## src/rtl/pipe_hazard_if.sv

```systemverilog
// Hazard-control bundle between the pipeline datapath (master) and the
// IF/ID / PC stall sequencer (slave).
interface pipe_hazard_if;
    logic [31:0] inst_i;
    logic        idex_memread;
    logic [4:0]  idex_rt;
    logic        mul_done_i;
    logic        pc_write;
    logic        ifid_write;
    logic        ifid_flush;
    logic        idex_flush;
    logic        busy;
    logic [1:0]  state_o;

    modport master (
        output inst_i, idex_memread, idex_rt, mul_done_i,
        input  pc_write, ifid_write, ifid_flush, idex_flush, busy, state_o
    );

    modport slave (
        input  inst_i, idex_memread, idex_rt, mul_done_i,
        output pc_write, ifid_write, ifid_flush, idex_flush, busy, state_o
    );
endinterface

```

## src/rtl/pipe_hazard_ctrl.sv

```systemverilog
// Hazard/stall sequencer for the 5-stage MIPS pipeline: inserts IF/ID NOP bubbles
// for branches, jumps and multi-cycle mul, and stalls on load-use hazards.
//
// state    | meaning
// IDLE     | normal issue; load-use stalls and sequence starts are decided here
// BR_WAIT  | issuing remaining beq/bne bubbles
// J_WAIT   | issuing remaining j bubbles
// MUL_WAIT | bubbling until mul_done_i or the mul timeout
module pipe_hazard_ctrl #(
    parameter int BR_BUBBLES = 2,
    parameter int J_BUBBLES  = 1,
    parameter int MUL_CYCLES = 34
) (
    input logic          clk,
    input logic          rst,
    pipe_hazard_if.slave hz
);
    typedef enum logic [1:0] {
        IDLE     = 2'd0,
        BR_WAIT  = 2'd1,
        J_WAIT   = 2'd2,
        MUL_WAIT = 2'd3
    } state_t;

    localparam logic [5:0] BR_LAST  = 6'(BR_BUBBLES - 1);
    localparam logic [5:0] J_LAST   = 6'(J_BUBBLES - 1);
    localparam logic [5:0] MUL_LAST = 6'(MUL_CYCLES - 1);

    state_t     st;
    state_t     st_nxt;
    logic [5:0] cnt;
    logic [5:0] cnt_nxt;

    logic [5:0] op;
    logic [4:0] rs;
    logic [4:0] rt;
    logic [5:0] funct;
    logic       dec_br;
    logic       dec_jmp;
    logic       dec_mul;
    logic       dec_lu;
    logic       unused_bits;

    logic pc_write;
    logic ifid_write;
    logic ifid_flush;
    logic idex_flush;

    assign op    = hz.inst_i[31:26];
    assign rs    = hz.inst_i[25:21];
    assign rt    = hz.inst_i[20:16];
    assign funct = hz.inst_i[5:0];
    // rd/shamt carry no hazard information
    assign unused_bits = ^hz.inst_i[15:6];

    assign dec_br  = (op == 6'd4) || (op == 6'd5);
    assign dec_jmp = (op == 6'd2);
    assign dec_mul = (op == 6'd0) && (funct == 6'd25);
    assign dec_lu  = hz.idex_memread && (hz.idex_rt != 5'd0) &&
                     ((hz.idex_rt == rs) || (hz.idex_rt == rt));

    always_ff @(posedge clk) begin
        if (rst) begin
            st  <= IDLE;
            cnt <= '0;
        end else begin
            st  <= st_nxt;
            cnt <= cnt_nxt;
        end
    end

    always_comb begin
        pc_write   = 1'b1;
        ifid_write = 1'b1;
        ifid_flush = 1'b0;
        idex_flush = 1'b0;
        st_nxt     = st;
        cnt_nxt    = cnt;
        if (!rst) begin
            case (st)
                IDLE: begin
                    if (dec_lu) begin
                        pc_write   = 1'b0;
                        ifid_write = 1'b0;
                        idex_flush = 1'b1;
                    end else if (dec_mul) begin
                        ifid_flush = 1'b1;
                        if (MUL_CYCLES == 1) begin
                            pc_write = 1'b1;
                        end else begin
                            pc_write = 1'b0;
                            st_nxt   = MUL_WAIT;
                            cnt_nxt  = 6'd1;
                        end
                    end else if (dec_br) begin
                        ifid_flush = 1'b1;
                        if (BR_BUBBLES == 1) begin
                            pc_write = 1'b1;
                        end else begin
                            pc_write = 1'b0;
                            st_nxt   = BR_WAIT;
                            cnt_nxt  = 6'd1;
                        end
                    end else if (dec_jmp) begin
                        ifid_flush = 1'b1;
                        if (J_BUBBLES == 1) begin
                            pc_write = 1'b1;
                        end else begin
                            pc_write = 1'b0;
                            st_nxt   = J_WAIT;
                            cnt_nxt  = 6'd1;
                        end
                    end
                end
                BR_WAIT, J_WAIT: begin
                    ifid_flush = 1'b1;
                    if (cnt == ((st == BR_WAIT) ? BR_LAST : J_LAST)) begin
                        pc_write = 1'b1;
                        st_nxt   = IDLE;
                        cnt_nxt  = '0;
                    end else begin
                        pc_write = 1'b0;
                        cnt_nxt  = cnt + 6'd1;
                    end
                end
                MUL_WAIT: begin
                    ifid_flush = 1'b1;
                    // done pulse and timeout both force exit, so cnt never wraps
                    if (hz.mul_done_i || (cnt == MUL_LAST)) begin
                        pc_write = 1'b1;
                        st_nxt   = IDLE;
                        cnt_nxt  = '0;
                    end else begin
                        pc_write = 1'b0;
                        cnt_nxt  = cnt + 6'd1;
                    end
                end
                default: begin
                    st_nxt  = IDLE;
                    cnt_nxt = '0;
                end
            endcase
        end
    end

    assign hz.pc_write   = pc_write;
    assign hz.ifid_write = ifid_write;
    assign hz.ifid_flush = ifid_flush;
    assign hz.idex_flush = idex_flush;
    // st can still be non-IDLE in the first reset cycle; mask it
    assign hz.busy       = !rst && (st != IDLE);
    assign hz.state_o    = rst ? 2'd0 : st;
endmodule
```

## src/flat_wrapper.sv

```systemverilog
// flat-port wrapper written by rule: the top's interface ports become plain ports
module pipe_hazard_ctrl_flat 
#(
    parameter int BR_BUBBLES = 2,
    parameter int J_BUBBLES  = 1,
    parameter int MUL_CYCLES = 34
)
  (clk, rst, hz_inst_i, hz_idex_memread, hz_idex_rt, hz_mul_done_i, hz_pc_write, hz_ifid_write, hz_ifid_flush, hz_idex_flush, hz_busy, hz_state_o);
  pipe_hazard_if hz_i ();
  input logic clk;
  input logic rst;
  input wire logic [$bits(hz_i.inst_i)-1:0] hz_inst_i;
  input wire logic [$bits(hz_i.idex_memread)-1:0] hz_idex_memread;
  input wire logic [$bits(hz_i.idex_rt)-1:0] hz_idex_rt;
  input wire logic [$bits(hz_i.mul_done_i)-1:0] hz_mul_done_i;
  output wire logic [$bits(hz_i.pc_write)-1:0] hz_pc_write;
  output wire logic [$bits(hz_i.ifid_write)-1:0] hz_ifid_write;
  output wire logic [$bits(hz_i.ifid_flush)-1:0] hz_ifid_flush;
  output wire logic [$bits(hz_i.idex_flush)-1:0] hz_idex_flush;
  output wire logic [$bits(hz_i.busy)-1:0] hz_busy;
  output wire logic [$bits(hz_i.state_o)-1:0] hz_state_o;
  assign hz_i.inst_i = hz_inst_i;
  assign hz_i.idex_memread = hz_idex_memread;
  assign hz_i.idex_rt = hz_idex_rt;
  assign hz_i.mul_done_i = hz_mul_done_i;
  assign hz_pc_write = hz_i.pc_write;
  assign hz_ifid_write = hz_i.ifid_write;
  assign hz_ifid_flush = hz_i.ifid_flush;
  assign hz_idex_flush = hz_i.idex_flush;
  assign hz_busy = hz_i.busy;
  assign hz_state_o = hz_i.state_o;
  pipe_hazard_ctrl #(.BR_BUBBLES(BR_BUBBLES), .J_BUBBLES(J_BUBBLES), .MUL_CYCLES(MUL_CYCLES)) u_core (.clk(clk), .rst(rst), .hz(hz_i));
endmodule
```

## config.mk

```make
export PLATFORM = asap7
export DESIGN_NAME = pipe_hazard_ctrl_flat
export DESIGN_NICKNAME = d
export VERILOG_FILES = /design/src/rtl/pipe_hazard_if.sv /design/src/rtl/pipe_hazard_ctrl.sv /design/src/flat_wrapper.sv
export SDC_FILE = /design/constraint.sdc
export NUM_CORES = 1
export LEC_CHECK = 0
export ABC_AREA = 1
export ABC_CLOCK_PERIOD_IN_PS = 290
export BUFFER_PORTS_ARGS = -buffer_cell BUFx2_ASAP7_75t_R
export CAP_MARGIN = 0
export CORE_ASPECT_RATIO = 1.25
export CORE_MARGIN = 2
export CORE_UTILIZATION = 40
export CORNER = TC
export CTS_BUF_LIST = BUFx2_ASAP7_75t_R BUFx4_ASAP7_75t_R BUFx8_ASAP7_75t_R
export DETAILED_ROUTE_END_ITERATION = 6
export GPL_ROUTABILITY_DRIVEN = 0
export PLACE_DENSITY = 0.7
export SKIP_CTS_REPAIR_TIMING = 1
export SLEW_MARGIN = 15
export SYNTH_ARGS = -nofsm -noshare
export SYNTH_HDL_FRONTEND = slang
export SYNTH_SLANG_ARGS = --single-unit
```

## constraint.sdc

```tcl
# times in ps, capacitances in fF
create_clock -name clk -period 290 [get_ports clk]
set_input_delay 29 -clock clk [delete_from_list [all_inputs] [get_ports clk]]
set_output_delay 29 -clock clk [all_outputs]
set_load 0.5 [all_outputs]
```

## Word level (Yosys, flattened, before mapping)

Index checks and enable logic that the tools add are counted.

- Equal/unequal tests: 15
- Muxes and demuxes: 33
- Add/sub/neg operators: 1
- Reduce and logical (&&, ||, !) cells: 16

Operators with widths:

| cell | number |
|---|---|
| $mux W6 | 5 |
| $mux W1 | 18 |
| $pmux W6 S3 | 1 |
| $eq A6 B3 Y1 const B | 2 |
| $mux W2 | 6 |
| $eq A5 B5 Y1 | 2 |
| $add A6 B1 Y6 const B | 1 |
| $eq A6 B2 Y1 const B | 1 |
| $eq A6 B5 Y1 const B | 1 |
| $eq A6 B6 Y1 | 1 |
| $eq A6 B6 Y1 const B | 1 |
| $logic_not A6 Y1 | 1 |
| $pmux W2 S3 | 1 |
| $reduce_bool A5 Y1 | 1 |
| $eq A2 B2 Y1 const B | 2 |
| $logic_and A1 B1 Y1 | 4 |
| $ne A2 B1 Y1 const B | 2 |
| $reduce_and A4 Y1 | 1 |
| $logic_or A1 B1 Y1 | 3 |
| $ne A3 B1 Y1 const B | 1 |
| $pmux W1 S3 | 1 |
| $reduce_or A3 Y1 | 1 |
| $eq A2 B1 Y1 const B | 1 |
| $logic_not A2 Y1 | 1 |
| other kinds (6) | 6 |

- Input port bits: 41
- Word-level logic and storage cells: 67
- Output and inout port bits: 7
- Flip-flop bits (word level): 8

## Logic depth before layout (Yosys ltp)

Gate-level depths: netlist (run 1).

- Depth after elaboration: 7
- Mapped depth: 8

## Worst setup path after synthesis (run 1)

Ideal clock, no wire load.

- Path kind: reg2reg
- Start point: reg u_core.st[0]
- End point: reg u_core.cnt[0]
- Slack: 45.8 ps
- Stages on the path, launching flop included: 8
- Data required time: 269.8 ps
- Data arrival time: 224.0 ps
- Setup time: 20.2 ps
- Cell sequence: DFFHQNx1 > NAND2x1 > AO21x1 > AOI21x1 > INVx1 > OAI21x1 > AO21x1 > NOR2x1

- Cells in the longest elaborated chain, start to end: 5

RTL lines:

| what | RTL line | RTL |
|---|---|---|
| start, declared | pipe_hazard_ctrl.sv:29 | `state_t st;` |
| start signal, assigned | pipe_hazard_ctrl.sv:67 | `st <= st_nxt;` |
| $eq A2 B1 Y1 | pipe_hazard_ctrl.sv:80, pipe_hazard_ctrl.sv:117 |  |
| $mux W1 | pipe_hazard_ctrl.sv:117 | `if (cnt == ((st == BR_WAIT) ? BR_LAST : J_LAST)) begin` |
| $eq A6 B6 Y1 | pipe_hazard_ctrl.sv:117 |  |
| $mux W6 | pipe_hazard_ctrl.sv:117 |  |
| $pmux W6 S3 | pipe_hazard_ctrl.sv:80 | `case (st)` |
| end signal, assigned | pipe_hazard_ctrl.sv:68 | `cnt <= cnt_nxt;` |
| end, declared | pipe_hazard_ctrl.sv:31 | `logic [5:0] cnt;` |

Parallel ways exist; a longest one is shown, timed or not.
A chain may end at the register's enable or synchronous reset.

## Final worst setup path (run 1)

- Start point: reg u_core.st[0]
- End point: out hz_pc_write

- Cells in the longest elaborated chain, start to end: 6

RTL lines:

| what | RTL line | RTL |
|---|---|---|
| $eq A2 B1 Y1 | pipe_hazard_ctrl.sv:80, pipe_hazard_ctrl.sv:117 |  |
| $mux W1 | pipe_hazard_ctrl.sv:117 |  |
| $eq A6 B6 Y1 | pipe_hazard_ctrl.sv:117 |  |
| $mux W1 | pipe_hazard_ctrl.sv:117 |  |
| $pmux W1 S3 * | pipe_hazard_ctrl.sv:80 |  |
| $mux W1 * | pipe_hazard_ctrl.sv:79 | `if (!rst) begin` |
| end, declared | flat_wrapper.sv:16 | `output wire logic [$bits(hz_i.pc_write)-1:0] hz_pc_write;` |

Mark *: on every way between the ends. The rest lies on a longest branch, timed or not.

==> results of run 1 <==
[power by group through the flow]
stage               sequential, mW  clock [mW]  combinational, mW
finish                      0.0372      0.0213             0.0561
global route                0.0373      0.0230             0.0589
CTS                         0.0371      0.0217             0.0508
detailed placement          0.0381           0             0.0507
global placement            0.0381           0             0.0502
floorplan                   0.0378           0             0.0376
[final cells by class]
type / instances / area [um2] / share of cell area [%]
clock buffer: 3 / 0.219 / 1.17
inverter: 22 / 0.991 / 5.32
multi-input combinational: 96 / 10.5 / 56.4
sequential: 8 / 2.33 / 12.5
tap: 46 / 1.34 / 7.20
timing repair buffer: 43 / 3.24 / 17.4
[cells in the mapped netlist, drive strengths merged]
| cell | number | area share, % |
|---|---|---|
| NAND3 | 4 | 4.6 |
| AND2 | 5 | 3.2 |
| AND3 | 6 | 3.8 |
| XOR2 | 10 | 12 |
| INV | 22 | 7.1 |
| OAI21 | 6 | 5.1 |
| AO21 | 6 | 3.9 |
| AOI21 | 8 | 6.8 |
| OA211 | 1 | 0.84 |
| AND4 | 3 | 2.2 |
| XNOR2 | 4 | 4.6 |
| BUF | 1 | 0.53 |
| OA21 | 7 | 5.2 |
| DFFHQN | 8 | 17 |
| OR3 | 4 | 2.5 |
| NOR2 | 27 | 18 |
| NAND2 | 5 | 3.2 |
[worst paths after layout]
check	from	endpoint	slack [ps]	depth (start not counted)
min reg2reg	u_core.cnt[3]	u_core.cnt[3]	72	3
min	rst	u_core.st[1]	16	2
max	u_core.st[0]	hz_pc_write	4	6
max reg2reg	u_core.st[0]	u_core.cnt[2]	15	8
[layout by cell type (no fill, tap or decap), types with 5 or more instances in the layout]
master / count
AOI21x1: 8
AND3x1: 6
NOR2x1: 25
OA21x2: 7
INVx1: 20
AND2x2: 5
AO21x1: 5
BUFx3: 7
XOR2x2: 9
DFFHQNx1: 8
BUFx2: 39
OAI21x1: 6
[flip-flops by register name, summed over array words and instances, names as in the netlist]
| name | cells |
|---|---|
| u_core.st | 2 |
| u_core.cnt | 6 |
[per-stage QoR]
stage	hold slack [ps]	worst slack [ps]
global route	14.0	-6.07
detailed placement	57.4	18.3
global placement	58.0	20.2
CTS	14.4	-25.8
floorplan	53.7	45.8
finish	15.6	3.57
[worst register-to-register path: cells and delay by family (launching register included)]
| kind | cells | stage delay (ps) |
|---|---|---|
| buf+inv | 3 | 78 |
| xor+xnor | 1 | 28 |
| compound gates | 1 | 24 |
| flops | 1 | 70 |
| simple gates | 3 | 71 |
[kinds of logic after synthesis]
group | Yosys count | synth area share (%)
compound gates | 28 | 21.7
simple gates | 54 | 37.4
flops | 8 | 16.9
buf+inv | 23 | 7.59
xor+xnor | 14 | 16.4
[per-layer routing]
layer,vias to the layer above,wire length [um],GRT usage [%]
M7,-,0,0
M3,61,136,7.02
M5,0,27,3.12
M6,0,0,0
M4,16,48,3.35
M2,563,99,6.12
M1,495,-,-
==> results.toml, run 1 <==
[timing]
skew_ps = 2.00
finalSetupViolCount = 0
finalHoldViolCount = 0
worstMarginPinSlew_ps = 77.3
fmax_ghz = 3.49
slew_headroom_pct = 75.8
report.final.slew_viol_count = 0
timing.final.crit_share_pct = 98.8
rsz0062_at_grt = "yes"
period_needed_ps = 286
setup_tns_ps = 0

[clock_network]
htreeDepth = 1
cts_tree = "done"
root_buffer = "BUFx2"
cts_made_buffers = 3
clk_path_buf_depth = 2
insertion_delay_ps = 37
clkTransAtPathRegs_ps = 16
clock_sinks = 8

[worst_setup_path]
slowest_stage = "DFFHQNx1"
cp_top_family = "flip-flops"
startpoint_type = "flop"
required_ps = 261
critPathBufInv = 2
slowest_delay_ps = 71
critPathMostFrequentCell = "BUFx3"
worstPathArrival_ps = 257
critPathCaptureType = "output pin"
timing_worst_setup_path_type = "reg -> out"
path_cells = "BUFx3 > XNOR2x2 > AND4x1 > AO21x1 > OR3x1 > BUFx3"
cp_max_fo = 4

[grt]
overflow = 0
grt_pass1_vias = 1138
grt_pass1_wl_um = 497
grt_max_degree = 10
grtUsageTotal_pct = 3.93

[yosys]
synthesis.area_um2 = 13.8
syn_nets = 168
yosysWarningCount = 1
syn_avg_cell_area_um2 = 0.109
yosysSeqAreaShare_pct = 16.9
synthCells = 127
synth.distinct_cells = 21
synth_seq_cells = 8

[place]
placed_area_um2 = 17.9
dp_hpwl_um = 281
portBuffers = 37
dp_cells = 210

[detailed_routing]
drtPass1Iterations = 3
avgViaCountPerCell = 5.21
drt_wl_total_um = 312
drt_drc_violations_left = 0
drtIter0Drc = 11
post_drt_wl_per_cell_um = 1.43
vias = 1135
postRouteAntennaNets = 0

[die]
ios = 48
coreArea_um2 = 32.2
rows = 23
die-height_um = 10.6
initial_core_util_pct = 42.9
dieArea_um2 = 97.9
die_w_um = 9.26

[cells_and_area]
area_delta_synth_final_pct = 34.7
drive_gt1_share_pct = 45.3
nFillCells = 187
stdcell_count = 218
finalInstanceArea_um2 = 18.6
post-route-util_pct = 57.8
diodes = 0
nets = 215

[min_path]
hp-class = "in -> reg"

[pwr]
ir_drop_mv = 4.14
switchingPower_uw = 40.6
p_clk_share_pct = 18.6
seq_power_share_pct = 32.5
swShare_pct = 35.4
p_leak_nw = 16.4
p_comb_share_pct = 48.9
power_density_nw_per_um2 = 6160
p_int_uw = 74.0
p_total_uw = 115

[run_status]
outcome = "completed"

[job]
drv_cap = 0
No activity file was read; power rests on OpenSTA's default activity.
==> run 2: changes to the inputs <==
CAP_MARGIN = not set   (was 0)
SETUP_SLACK_MARGIN = 5.0   (was not set)
==> run 2 against run 1 <==
Register-to-register slack hardly changed. Highest routed layer unchanged. Final cell count stayed put. Hold slack stayed put. Critical path depth stayed put. Critical path type unchanged. Critical endpoint unchanged. Count of clock-buffer cells in the layout stayed put. Wire length stayed put. Largest cell class unchanged. Die area stayed put. Maximum frequency stayed put.
==> results.toml, run 2 (synthesis results as in run 1) <==
[detailed_routing]
post_drt_wl_per_cell_um = 1.43
drt_drc_violations_left = 0
dr_wl_m4_um = 48
drtPass1Iterations = 3
avgViaCountPerCell = 5.21
drtIter0Drc = 11
routed-wl-m3_um = 136
postRouteAntennaNets = 0
wl_m2_um = 99
drt_wl_total_um = 312
vias = 1135

[cells_and_area]
top_register = "u_core.cnt"
layout_common_cells = "BUFx2 (38), NOR2x1 (25), INVx1 (20), XOR2x2 (9)"
area_delta_synth_final_pct = 34.8
drive_gt1_share_pct = 45.3
layout_commonest_cell = "BUFx2"
largest_reg_flops = 6
reg_top3 = "u_core.cnt x6, u_core.st x2"
nets = 215
diodes = 0

[worst_setup_path]
r2r-start = "u_core.st[0]"
timing_worst_setup_path_type = "reg -> out"
cp_max_fo = 4
worstPathArrival_ps = 257
r2r_setup_slack_ps = 15
r2r_cells = 8
startpoint_type = "flop"
r2r_end = "u_core.cnt[2]"
critPathCaptureType = "output pin"
required_ps = 261

[timing]
finalHoldViolCount = 0
layout_setup_ws_ps = 3.57
slew_headroom_pct = 75.8
timing.final.crit_share_pct = 98.8
skew_ps = 2.00
finalSetupViolCount = 0
period_needed_ps = 286
rsz0062_at_grt = "yes"
worstMarginPinSlew_ps = 77.3
hold_ws_ps = 15.6
fmax_ghz = 3.49
report.final.slew_viol_count = 0

[clock_network]
cts_tree = "done"
htreeDepth = 1
clkTransAtPathRegs_ps = 16
clk_path_buf_depth = 2
clock_sinks = 8
root_buffer = "BUFx2"
insertion_delay_ps = 37
cts_made_buffers = 3

[place]
portBuffers = 37
dp_hpwl_um = 281
pre_cts_ws_ps = 18.3

[min_path]
min_path_cells = 2
hold_end = "u_core.st[1]"
worstHoldStart = "rst"
hp-class = "in -> reg"

[pwr]
p_int_uw = 74.2
p_leak_nw = 16.5
p_clk_share_pct = 18.6
seq_power_share_pct = 32.4
p_comb_share_pct = 49.0
power_density_nw_per_um2 = 6160
swShare_pct = 35.4
switchingPower_uw = 40.6
ir_drop_mv = 4.14

[die]
ios = 48
die_w_um = 9.26
rows = 23
coreArea_um2 = 32.2
die-height_um = 10.6
initial_core_util_pct = 42.9
dieArea_um2 = 97.9

[run_status]
outcome = "completed"

[grt]
grt_pass1_wl_um = 497
grtUsageTotal_pct = 3.93
overflow = 0
grt_pass1_vias = 1138
grt_max_degree = 10

[job]
drv_cap = 0
run 2: changes by cell type in the layout (fill, tap and decap cells not counted):
cell | before | now
BUFx2 | 39 | 38
BUFx3 | 7 | 8
run 2: critical path, stage by stage, from the launching register on:
cell and delay (ps):
DFFHQNx1 71, BUFx3 27, XNOR2x2 33, AND4x1 21, AO21x1 22, OR3x1 27, BUFx3 18
run 2: cell type report:
| class | count | area, um2 |
|---|---|---|
| clock buffer | 3 | 0.219 |
| multi-input combinational | 96 | 10.5 |
| tap | 46 | 1.34 |
| inverter | 22 | 0.991 |
| timing repair buffer | 43 | 3.25 |
| sequential | 8 | 2.33 |
| fill | 186 | 13.6 |
run 2: how the worst max path moves through the flow:
stage / startpoint / to / slack [ps] / depth (start not counted)
6_report: u_core.st[0] / hz_pc_write / 4 / 6
5_1_grt: u_core.st[0] / hz_pc_write / -6 / 6
4_1_cts: u_core.st[0] / hz_pc_write / -26 / 7
3_5_place_dp: u_core.st[0] / hz_pc_write / 18 / 7
3_3_place_gp: u_core.st[0] / hz_pc_write / 20 / 7
2_1_floorplan: u_core.st[0] / u_core.cnt[0] / 46 / 7
run 2: power by group through the flow:
stage                     combinational (mW)  sequential, mW  clock (mW)
final                                 0.0562          0.0372      0.0213
after global routing                  0.0590          0.0373      0.0230
after CTS                             0.0508          0.0371      0.0217
after detailed placement              0.0507          0.0381           0
after global placement                0.0502          0.0381           0
after floorplan                       0.0376          0.0378           0
run 2: stage by stage:
| step | utilization (%) | power (mW) | setup TNS (ps) | instance area, um2 | std cells |
|---|---|---|---|---|---|
| floorplan | - | 0.0754 | 0 | 13.8 | 127 |
| global placement | 55.5 | 0.0883 | 0 | 17.9 | 210 |
| detailed placement | 55.5 | 0.0888 | 0 | 17.9 | 210 |
| CTS | 56.2 | 0.110 | -65.4 | 18.1 | 213 |
| global route | 57.9 | 0.119 | -6.07 | 18.6 | 218 |
| finish | 57.9 | 0.115 | 0 | 18.6 | 218 |
run 2: layer usage:
layer	up-vias	part of all wire (%)	global-route usage, %
M1	495	-	-
M7	-	0	0
M4	16	15	3.35
M3	61	44	7.02
M5	0	8.7	3.12
M6	0	0	0
M2	563	32	6.12
